[src/rtl/pong_pkg.sv]
// rtl/pong_pkg.sv - playfield constants and paddle FSM state encodings shared by paddle, ball and collision logic
package pong_pkg;

  localparam int SCREEN_H = 480;
  localparam int PADDLE_H = 80;

  // Paddle Y is its top edge, so the lowest legal Y leaves the paddle fully on screen.
  localparam int PADDLE_POS_MIN  = 0;
  localparam int PADDLE_POS_MAX  = SCREEN_H - PADDLE_H;
  localparam int PADDLE_POS_INIT = PADDLE_POS_MAX / 2;

  localparam logic [1:0] IDLE    = 2'd0;
  localparam logic [1:0] MOVE_UP = 2'd1;
  localparam logic [1:0] MOVE_DN = 2'd2;

endpackage

[src/rtl/paddle_slew_tick.sv]
// rtl/paddle_slew_tick.sv - free-running slew divider emitting a one-cycle tick every SLEW_DIV enabled clocks
module paddle_slew_tick #(
  parameter int SLEW_DIV = 50000
) (
  input  logic clk,
  input  logic reset,
  input  logic clear,
  input  logic en,
  output logic tick
);

  localparam int DIV_W = (SLEW_DIV > 1) ? $clog2(SLEW_DIV) : 1;
  localparam logic [DIV_W-1:0] LAST = DIV_W'(SLEW_DIV - 1);

  logic [DIV_W-1:0] cnt_q, cnt_d;

  always_comb begin
    cnt_d = cnt_q;
    if (clear) begin
      cnt_d = '0;
    end else if (en) begin
      cnt_d = (cnt_q == LAST) ? '0 : cnt_q + 1'b1;
    end
  end

  always_ff @(posedge clk) begin
    if (reset) begin
      cnt_q <= '0;
    end else begin
      cnt_q <= cnt_d;
    end
  end

  // With SLEW_DIV == 1, LAST is 0 and the counter never leaves 0, so every enabled cycle ticks.
  assign tick = en && !clear && (cnt_q == LAST);

endmodule

[src/rtl/paddle_glide.sv]
// rtl/paddle_glide.sv - paddle Y glide engine; define PADDLE_QUEUE_EN for a one-deep pending move command
module paddle_glide
  import pong_pkg::*;
#(
  parameter int POS_W    = 10,
  parameter int POS_MIN  = PADDLE_POS_MIN,
  parameter int POS_MAX  = PADDLE_POS_MAX,
  parameter int POS_INIT = PADDLE_POS_INIT,
  parameter int STEP     = 20,
  parameter int SLEW_DIV = 50000
) (
  input  logic             fingclock,
  input  logic             reset,
  input  logic             up_stb,
  input  logic             dn_stb,
  output logic [POS_W-1:0] pos,
  output logic             moving,
  output logic             at_top,
  output logic             at_bottom
);

  localparam int REM_W = $clog2(STEP + 1);
  localparam logic [POS_W-1:0] MIN_P  = POS_W'(POS_MIN);
  localparam logic [POS_W-1:0] MAX_P  = POS_W'(POS_MAX);
  localparam logic [POS_W-1:0] INIT_P = POS_W'(POS_INIT);
  localparam logic [REM_W-1:0] STEP_R = REM_W'(STEP);
  localparam logic [REM_W-1:0] ONE_R  = REM_W'(1);

  logic [1:0]       state_q, state_d;
  logic [POS_W-1:0] pos_q, pos_d, next_pos;
  logic [REM_W-1:0] rem_q, rem_d;
  logic             tick, done, take_v, take_up;

`ifdef PADDLE_QUEUE_EN
  logic pend_v_q, pend_v_d, pend_up_q, pend_up_d;
  logic valid_stb;
`endif

  paddle_slew_tick #(.SLEW_DIV(SLEW_DIV)) u_slew (
    .clk  (fingclock),
    .reset(reset),
    .clear(state_q == IDLE),
    .en   (state_q != IDLE),
    .tick (tick)
  );

  always_comb begin
    state_d  = state_q;
    pos_d    = pos_q;
    rem_d    = rem_q;
    next_pos = pos_q;
    done     = 1'b0;
`ifdef PADDLE_QUEUE_EN
    // A strobe arriving on the completion edge counts as the pending command for that edge.
    valid_stb = up_stb ^ dn_stb;
    take_v    = pend_v_q || valid_stb;
    take_up   = pend_v_q ? pend_up_q : up_stb;
`else
    take_v  = 1'b0;
    take_up = 1'b0;
`endif
    case (state_q)
      IDLE: begin
        if (up_stb && !dn_stb && pos_q != MIN_P) begin
          state_d = MOVE_UP;
          rem_d   = STEP_R;
        end else if (dn_stb && !up_stb && pos_q != MAX_P) begin
          state_d = MOVE_DN;
          rem_d   = STEP_R;
        end
      end
      MOVE_UP, MOVE_DN: begin
        if (tick) begin
          next_pos = (state_q == MOVE_UP) ? pos_q - 1'b1 : pos_q + 1'b1;
          pos_d    = next_pos;
          rem_d    = rem_q - 1'b1;
          done     = (rem_q == ONE_R) ||
                     ((state_q == MOVE_UP) ? (next_pos == MIN_P) : (next_pos == MAX_P));
          if (done) begin
            state_d = IDLE;
            rem_d   = '0;
            if (take_v && take_up && next_pos != MIN_P) begin
              state_d = MOVE_UP;
              rem_d   = STEP_R;
            end else if (take_v && !take_up && next_pos != MAX_P) begin
              state_d = MOVE_DN;
              rem_d   = STEP_R;
            end
          end
        end
      end
      default: begin
        state_d = IDLE;
        rem_d   = '0;
      end
    endcase
`ifdef PADDLE_QUEUE_EN
    pend_v_d  = pend_v_q;
    pend_up_d = pend_up_q;
    if (state_q != IDLE) begin
      if (done) begin
        pend_v_d = 1'b0;
      end else if (!pend_v_q && valid_stb) begin
        pend_v_d  = 1'b1;
        pend_up_d = up_stb;
      end
    end
`endif
  end

  always_ff @(posedge fingclock) begin
    if (reset) begin
      state_q <= IDLE;
      pos_q   <= INIT_P;
      rem_q   <= '0;
    end else begin
      state_q <= state_d;
      pos_q   <= pos_d;
      rem_q   <= rem_d;
    end
  end

`ifdef PADDLE_QUEUE_EN
  always_ff @(posedge fingclock) begin
    if (reset) begin
      pend_v_q  <= 1'b0;
      pend_up_q <= 1'b0;
    end else begin
      pend_v_q  <= pend_v_d;
      pend_up_q <= pend_up_d;
    end
  end
`endif

  assign pos       = pos_q;
  assign moving    = (state_q != IDLE);
  assign at_top    = (pos_q == MIN_P);
  assign at_bottom = (pos_q == MAX_P);

endmodule

[config.mk]
export PLATFORM = ihp-sg13g2
export DESIGN_NAME = paddle_glide
export DESIGN_NICKNAME = d
export VERILOG_FILES = /design/src/rtl/pong_pkg.sv /design/src/rtl/paddle_slew_tick.sv /design/src/rtl/paddle_glide.sv
export SDC_FILE = /design/constraint.sdc
export NUM_CORES = 1
export LEC_CHECK = 0
export ABC_CLOCK_PERIOD_IN_PS = 3000
export BUFFER_PORTS_ARGS = -buffer_cell sg13g2_buf_2
export CAP_MARGIN = 15
export CORE_AREA = 20 20 107 110
export DETAILED_ROUTE_END_ITERATION = 10
export DIE_AREA = 0 0 127 130
export PLACE_DENSITY = 0.78
export SLEW_MARGIN = 20
export SYNTH_ARGS = -nofsm -noshare
export SYNTH_HDL_FRONTEND = slang
export SYNTH_HIERARCHICAL = 1
export SYNTH_SLANG_ARGS = --single-unit
[constraint.sdc]
create_clock -name fingclock -period 3 [get_ports fingclock]
set_clock_uncertainty 0.1 [all_clocks]
set_input_delay 0.45 -clock fingclock [delete_from_list [all_inputs] [get_ports fingclock]]
set_output_delay 0.45 -clock fingclock [all_outputs]
set_load 0.01 [all_outputs]
---- Word level (Yosys, flattened, before mapping) ----
Index checks and enable logic that the tools add are counted.
cells by class
  add/subtract/negate cells ............... 4
  equal/unequal tests ..................... 10
  mux-type cells .......................... 13
  reduce and logical (&&, ||, !) cells .... 20
operator list
  kind                   count
  $eq 10x9->1 const B    2
  $logic_not 10->1       2
  $mux 5                 4
  $add 16x1->16 const B  1
  $eq 16x16->1 const B   1
  $mux 16                1
  $add 10x1->10 const B  1
  $mux 10                1
  $ne 10x9->1 const B    1
  $pmux 5 s2             1
  $reduce_bool 10->1     1
  $sub 10x1->10 const B  1
  $mux 2                 4
  $logic_and 1x1->1      6
  $eq 5x1->1 const B     1
  $sub 5x1->5 const B    1
  $ne 2x2->1 const B     2
  $pmux 2 s2             1
  $reduce_and 2->1       2
  $reduce_or 2->1        2
  $logic_not 1->1        3
  $ne 3x3->1 const B     1
  $reduce_and 3->1       1
  $eq 2x1->1 const B     1
  5 further kinds        5
word-level totals
  register bits after elaboration ......... 33
  input port bits ......................... 4
  output and inout port bits .............. 13
  word-level logic and storage cells ...... 51

---- Depth between registers and ports, before layout ----
Gate-level depths: netlist of run 1.
  depth in word-level cells ............... 8
  depth in mapped cells ................... 11
  depth with buffers taken out ............ 9

---- Hierarchy ----
Netlist of run 1, hierarchy kept.
modules (own cells, without submodules)
  module            instances  cells an instance  area each (um2)  sequential area each (um2)
  paddle_glide      1          156                2,202.6          832.8
  paddle_slew_tick  1          102                1,665.6          783.8

---- Least setup slack after synthesis of run 1 ----
No wires, ideal clock.
  path kind ............................... register to register
  start ................................... register state_q[0]
  end ..................................... register rem_q[3]
  library setup time ...................... 126 ps
  data arrival time ....................... 1,470 ps
  data required time ...................... 2,774 ps
  slack ................................... 1,304 ps
  stages on the path, launching flop included .. 12
  path buffers ............................ 2
  clock period less this slack ............ 1,696 ps
  cell sequence ........................... dfrbpq_1 > or2_1 > and4_1 > buf_8 > nand2_2 > nor4_1 > nor2b_1 > a21o_1 > buf_2 > nor2_1 > o21ai_1 > a21oi_1
on the way
  elaborated cells between the ends (all ways) .. 19
  classes of those cells .................. 5 x eq/ne; 5 x mux; 9 x reduce/logical
RTL lines
  what                             RTL line                RTL
  start, declared                  paddle_glide.sv:29      logic [1:0] state_q, state_d;
  start signal, assigned           paddle_glide.sv:117     state_q <= state_d;
  $reduce_bool 2->1                -
  named net moving                 paddle_glide.sv:17      output logic moving,
  $logic_and 1x1->1 (2 in series)  paddle_slew_tick.sv:35  assign tick = en && !clear && (cnt_q == LAST);
  named net tick                   paddle_glide.sv:32      logic tick, done, take_v, take_up;
  $ne 2x2->1 (no line)             -
  $reduce_and 2->1 (no line)       -
  end signal, assigned             paddle_glide.sv:119     rem_q <= rem_d;
  end, declared                    paddle_glide.sv:31      logic [REM_W-1:0] rem_q, rem_d;
The timed path passes the listed nets, and every way through them passes these cells. The select of a mux whose other input is x is not followed.
A chain may end at the register's enable or synchronous reset.

---- Worst setup path in the final report of run 1 ----
  start ................................... register u_slew.cnt_q[10]
  end ..................................... register rem_q[1]
on the way
  cells in the longest elaborated chain, start to end .. 4
ends and longest elaborated chain
  what                        RTL line                RTL
  start, declared             paddle_slew_tick.sv:15  logic [DIV_W-1:0] cnt_q, cnt_d;
  start signal, assigned      paddle_slew_tick.sv:30  cnt_q <= cnt_d;
  $eq 16x16->1                paddle_slew_tick.sv:35
  $logic_and 1x1->1           paddle_slew_tick.sv:35
  named net tick              paddle_glide.sv:32
  $ne 2x2->1 (no line)        -
  $reduce_and 2->1 (no line)  -
The timed path passes the listed nets, and every way through them passes these cells.

==> results of run 1 <==
logic make-up after synthesis:
family          share of synthesized area, %
simple gates                            30.9
compound gates                          12.9
mux                                     1.41
flops                                   41.8
other cells                            0.375
xor+xnor                                7.88
buf+inv                                 4.74
metal layers:
metal	GRT usage, %	routed length, um
Metal2	14.6	3390
Metal3	8.86	2890
Metal4	0	246
Metal5	0	0
how the worst max path moves through the flow:
stage	from	endpoint	cells past startpoint	slack, ns
after floorplan	state_q[0]	rem_q[3]	11	1.30
after global placement	u_slew/cnt_q[10]	rem_q[1]	9	1.20
after detailed placement	u_slew/cnt_q[10]	rem_q[1]	9	1.13
after CTS	u_slew/cnt_q[10]	rem_q[1]	9	1.12
after global routing	state_q[0]	rem_q[1]	10	0.97
final	u_slew/cnt_q[10]	rem_q[1]	9	1.13
critical path, delay by kind of cell (launching register included):
family	cells	cell delay [ns]
AOI/OAI and AO/OA	3	0.33
buffers and inverters	1	0.15
and+or+nand+nor	5	0.95
DFF	1	0.22
cell usage after synthesis (3+ instances only):
cell type | number | area share (%)
xnor2_1 | 16 | 6.0
and2_1 | 8 | 1.9
and4_1 | 4 | 1.5
inv_1 | 12 | 1.7
dfrbpq_1 | 33 | 42
nand2_1 | 15 | 2.8
xor2_1 | 5 | 1.9
buf_2 | 4 | 0.94
nand3b_1 | 5 | 1.6
or4_1 | 3 | 1.1
nand2b_1 | 7 | 1.6
or3_1 | 7 | 2.3
a221oi_1 | 3 | 1.1
nor3_1 | 7 | 1.6
a21oi_1 | 25 | 5.9
buf_1 | 6 | 1.1
nor2b_1 | 3 | 0.70
nor4_1 | 5 | 1.4
nor2_1 | 28 | 5.3
o21ai_1 | 21 | 4.9
and3_1 | 4 | 1.3
nand4_1 | 12 | 3.4
nand3_1 | 8 | 1.9
mux2_1 | 3 | 1.4
flip-flops by register name (all words and copies together), names as in the netlist:
name	cells
u_slew/cnt_q	16
state_q	2
pos	10
rem_q	5
layout by cell type, fill, tap and decap left out, types with 9 or more instances in the layout:
cell,instances
o21ai_1,21
nand2_1,15
nor2_1,28
buf_4,9
inv_1,19
xnor2_1,16
nand4_1,12
buf_2,16
a21oi_1,25
tiehi,33
buf_1,13
dfrbpq_1,33
final cells by class:
cell class                      instances  area, sq um
Multi-Input combinational cell        199         2050
Fill cell                             440         3130
Clock buffer                            9          131
Tie cell                               33          240
Clock inverter                          7         38.1
Inverter                               12         65.3
Timing Repair Buffer                   29          240
Sequential cell                        33         1620
stage by stage:
stage | hold slack [ns] | utilization (%) | power, mW
5_1_grt | 0.254 | 58.4 | 1.07
2_1_floorplan | 0.189 | - | 0.762
3_5_place_dp | 0.218 | 56.1 | 0.794
4_1_cts | 0.232 | 58.4 | 1.03
3_3_place_gp | 0.218 | 56.1 | 0.793
6_report | 0.229 | 58.4 | 1.03
power by group:
group | internal [mW] | switching [mW]
combinational | 0.0573 | 0.0887
clock | 0.117 | 0.120
sequential | 0.623 | 0.0197
total | 0.797 | 0.229
==> results.sh, run 1 <==
export IMPL_die_h_um=130
export IMPL_synth_ff_type="dfrbpq_1"
export IMPL_synth_seq_cells=33
export IMPL_first_iter_violations=171
export IMPL_ys_types=36
export IMPL_antennaDiodeCount=0
export IMPL_numClockSinks=33
export IMPL_final_max_slew_viol_count=0
export IMPL_dp_cells=306
export IMPL_rsz0062_at_grt="false"
export IMPL_max_freq_mhz=533
export IMPL_clk_latency_ns=0.23
export IMPL_start_util_pct=51.5
export IMPL_cp_required_ns=3.00
export IMPL_stdcell_count=322
export IMPL_slowest_delay_ns=0.27
export IMPL_fanout_violations=0
export IMPL_hold_path_class="reg2reg"
export IMPL_cts_hold_buf=0
export IMPL_hold_viol=0
export IMPL_timing_critical_path_fanout_max=8
export IMPL_routedWlPerCell_um=20.3
export IMPL_slew_limit_headroom_pct=88.4
export IMPL_min_delay_start="rem_q[3]"
export IMPL_crit_path_frequent_cell="or4_1"
export IMPL_dieArea_sq_mm=0.0165
export IMPL_cts_resized=0
export IMPL_viasPerCell=6.02
export IMPL_h_tree_depth=3
export IMPL_critPathSlowestCell="or4_1"
export IMPL_grt_first_pass_wirelength_um=10700
export IMPL_cts_clk_slew_worst_paths_ns=0.05
export IMPL_syn_area_sq_mm=0.00387
export IMPL_min_to="rem_q[3]"
export IMPL_postCtsSetupBuffers=0
export IMPL_grt_start_max_net_pins=9
export IMPL_clk_path_buf_depth=2
export IMPL_hpwl_um=4840
export IMPL_p_leak_nw=205
export IMPL_path_class="reg2reg"
export IMPL_via_count=1937
export IMPL_ios=17
export IMPL_vdd_ir_drop_worst_uv=2580
export IMPL_crit_path_end_kind="flop"
export IMPL_status="complete, no violations"
export IMPL_finalInstanceArea_sq_mm=0.00438
export IMPL_pre_cts_ws_ns=1.13
export IMPL_maxCapViolCount=0
export IMPL_fin_crit_sh_pct=62.5
export IMPL_path_cells="or4_1 > or4_1 > nor4_1 > nor2b_1 > a21o_1 > buf_1 > nor3_1 > o21ai_1 > a21oi_1"
export IMPL_arrival_ns=1.88
export IMPL_setup_tns_ns=0
export IMPL_ant_nets=0
export IMPL_cts_root_buf="buf_4"
export IMPL_routabilityCongestion=0.461
export IMPL_fp_coreArea_sq_mm=0.00751
export IMPL_routed_wl_um=6530
export IMPL_p_per_area_mw_per_mm2=234
export IMPL_grt_use_total_pct=5.71
export IMPL_grt_overflow=0
export IMPL_dpl_cell_area_sq_mm=0.00421
export IMPL_tightest_slew_ns=0.291
export IMPL_r2r_start="u_slew/cnt_q[10]"
export IMPL_first_global_vias=1862
export IMPL_n_tap_cell=0
export IMPL_cts_tree="built"
export IMPL_avgSynthCellArea_sq_um=15.0
export IMPL_chipWidth_um=127
export IMPL_numCtsBuffers=9
export IMPL_final_setup_viol_count=0
export IMPL_seq_area_frac_synth_pct=41.8
export IMPL_timing_final_ws_setup_ns=1.13
export IMPL_synthToLayoutAreaGrowth_pct=13.3
export IMPL_start_kind="flop"
export IMPL_post_route_min_period_ns=1.87
export IMPL_layout_drive_gt1_share_pct=9.63
export IMPL_row_count=23
export IMPL_syn_inst=258
export IMPL_r2r_cells=9
export IMPL_r2r_end="rem_q[1]"
export IMPL_dr_pass1_iters=4
export IMPL_holdPathStages=2
export IMPL_rrSetupSlack_ns=1.13
export IMPL_drc=0
export IMPL_fin_nets=321
export IMPL_antenna_found_initial=0
export IMPL_ys_warn_count=4
export IMPL_io_buffers=16
Power figures use the tool's default switching activity.
==> inputs of run 2 (changes only) <==
--- a/config.mk
+++ b/config.mk
@@ -5,7 +5,7 @@
 export SDC_FILE = /design/constraint.sdc
 export NUM_CORES = 1
 export LEC_CHECK = 0
-export ABC_CLOCK_PERIOD_IN_PS = 3000
+export ABC_CLOCK_PERIOD_IN_PS = 1800
 export BUFFER_PORTS_ARGS = -buffer_cell sg13g2_buf_2
 export CAP_MARGIN = 15
 export CORE_AREA = 20 20 107 110
==> constraint.sdc (replaced) <==
create_clock -name fingclock -period 1.8 [get_ports fingclock]
set_clock_uncertainty 0.1 [all_clocks]
set_input_delay 0.27 -clock fingclock [delete_from_list [all_inputs] [get_ports fingclock]]
set_output_delay 0.27 -clock fingclock [all_outputs]
set_load 0.01 [all_outputs]
==> run 2 against run 1 <==
  * Flip-flop and latch count unchanged
  * Non-clock buffer count increased by 6
  * Register-to-register slack got worse by 1.0 ns
  * Combinational power increased by 76%
  * Clock power increased by 60%
  * Power increased by 66%
  * Worst setup slack got worse by 1.0 ns
  * Critical path type unchanged
  * Highest routed layer unchanged
==> results.sh, run 2 (same netlist as run 1, synthesis figures left out) <==
export IMPL_fin_crit_sh_pct=93.5
export IMPL_fp_coreArea_sq_mm=0.00751
export IMPL_clk_path_buf_depth=2
export IMPL_metal4WireLength_um=160
export IMPL_h_tree_depth=3
export IMPL_fin_nets=327
export IMPL_finalInstanceArea_sq_mm=0.00444
export IMPL_r2r_cells=9
export IMPL_maxCapViolCount=0
export IMPL_grt_use_total_pct=5.55
export IMPL_dieArea_sq_mm=0.0165
export IMPL_p_total_mw=1.71
export IMPL_holdPathStages=2
export IMPL_timing_critical_path_fanout_max=8
export IMPL_crit_path_end_kind="flop"
export IMPL_arrival_ns=1.68
export IMPL_routabilityCongestion=0.461
export IMPL_routedWlPerCell_um=20.1
export IMPL_start_kind="flop"
export IMPL_hold_viol=0
export IMPL_io_buffers=16
export IMPL_fanout_violations=0
export IMPL_setup_tns_ns=0
export IMPL_drc=0
export IMPL_min_to="state_q[0]"
export IMPL_timing_final_ws_setup_ns=0.116
export IMPL_final_setup_viol_count=0
export IMPL_ant_nets=0
export IMPL_first_global_vias=1885
export IMPL_slew_limit_headroom_pct=90.6
export IMPL_min_delay_start="reset"
export IMPL_first_iter_violations=78
export IMPL_layout_drive_gt1_share_pct=10.4
export IMPL_die_h_um=130
export IMPL_cts_tree="built"
export IMPL_synthToLayoutAreaGrowth_pct=14.9
export IMPL_n_tap_cell=0
export IMPL_postCtsSetupBuffers=0
export IMPL_chipWidth_um=127
export IMPL_vdd_ir_drop_worst_uv=3930
export IMPL_cp_required_ns=1.79
export IMPL_tightest_slew_ns=0.236
export IMPL_cts_root_buf="buf_4"
export IMPL_grt_first_pass_wirelength_um=10600
export IMPL_clk_latency_ns=0.22
export IMPL_ios=17
export IMPL_antenna_found_initial=0
export IMPL_wl_metal3_um=2880
export IMPL_most_common_layout_cells="dfrbpq_1, tiehi, nor2_1, a21oi_1, o21ai_1"
export IMPL_cts_clk_slew_worst_paths_ns=0.04
export IMPL_path_class="reg2reg"
export IMPL_pre_cts_ws_ns=0.0937
export IMPL_n_fill_cell=444
export IMPL_via_count=1913
export IMPL_grt_overflow=0
export IMPL_max_freq_mhz=594
export IMPL_numCtsBuffers=9
export IMPL_p_per_area_mw_per_mm2=384
export IMPL_rsz0062_at_grt="false"
export IMPL_top_register="u_slew/cnt_q"
export IMPL_p_leak_nw=200
export IMPL_hold_worst_slack_ns=0.0960
export IMPL_r2r_start="u_slew/cnt_q[10]"
export IMPL_post_route_min_period_ns=1.68
export IMPL_drt_metal2_wl_um=3550
export IMPL_viasPerCell=5.83
export IMPL_status="complete, no violations"
export IMPL_antennaDiodeCount=0
export IMPL_largest_reg_flops=16
export IMPL_row_count=23
export IMPL_r2r_end="rem_q[2]"
export IMPL_routed_wl_um=6580
export IMPL_start_util_pct=51.5
export IMPL_grt_start_max_net_pins=9
export IMPL_final_max_slew_viol_count=0
export IMPL_dr_pass1_iters=4
export IMPL_numClockSinks=33
export IMPL_dpl_cell_area_sq_mm=0.00426
export IMPL_hpwl_um=4900
export IMPL_rrSetupSlack_ns=0.12
export IMPL_hold_path_class="in2reg"
run 2: critical path, cell delays in order (launching register included):
cell and delay [ns]:
dfrbpq_1 0.23, or4_1 0.23, or4_1 0.23, nor4_2 0.17, nor2b_2 0.07, a21o_2 0.18
buf_1 0.10, nor2b_1 0.07, o21ai_1 0.09, a21oi_1 0.09
run 2: area by class of cell:
cell class	count	area (sq um)	share of cell area, %
flip-flops and latches	33	1620	36.4
tie cells	33	240	5.39
multi-input cells	199	2070	46.6
repair buffers	35	283	6.37
clock inverters	7	38.1	0.857
clock buffers	9	131	2.94
inverters	12	65.3	1.47
run 2: where the power goes:
group          switching (mW)  total (mW)  internal (mW)
clock                   0.185       0.380          0.195
sequential             0.0316        1.07           1.04
combinational           0.155       0.257          0.102
total                   0.372        1.71           1.34
run 2: through the flow:
stage | cells | util [%]
2_1_floorplan | 289 | -
3_3_place_gp | 312 | 56.7
3_5_place_dp | 312 | 56.7
4_1_cts | 328 | 58.9
5_1_grt | 328 | 59.2
6_report | 328 | 59.2
run 2: how the worst max path moves through the flow:
| stage | start | end | slack (ns) | cells after the start |
|---|---|---|---|---|
| final | u_slew/cnt_q[10] | rem_q[2] | 0.12 | 9 |
| after floorplan | state_q[0] | rem_q[3] | 0.10 | 11 |
| after global routing | u_slew/cnt_q[10] | rem_q[2] | 0.003 | 9 |
| after global placement | u_slew/cnt_q[10] | rem_q[2] | 0.13 | 9 |
| after detailed placement | u_slew/cnt_q[10] | rem_q[0] | 0.09 | 9 |
| after CTS | u_slew/cnt_q[10] | rem_q[2] | 0.06 | 9 |
run 2: layer usage:
| metal | share of wire (%) | track usage (%) | vias to the layer above |
|---|---|---|---|
| Metal3 | 44 | 8.68 | 38 |
| Metal1 | - | - | 1037 |
| Metal2 | 54 | 14.1 | 838 |
| Metal5 | 0 | 0 | - |
| Metal4 | 2.4 | 0 | 0 |
run 2: what timing repair did:
item	in CTS	in global routing
setup endpoints to repair	0	11
hold buffers	0	0
gates resized for setup	0	3
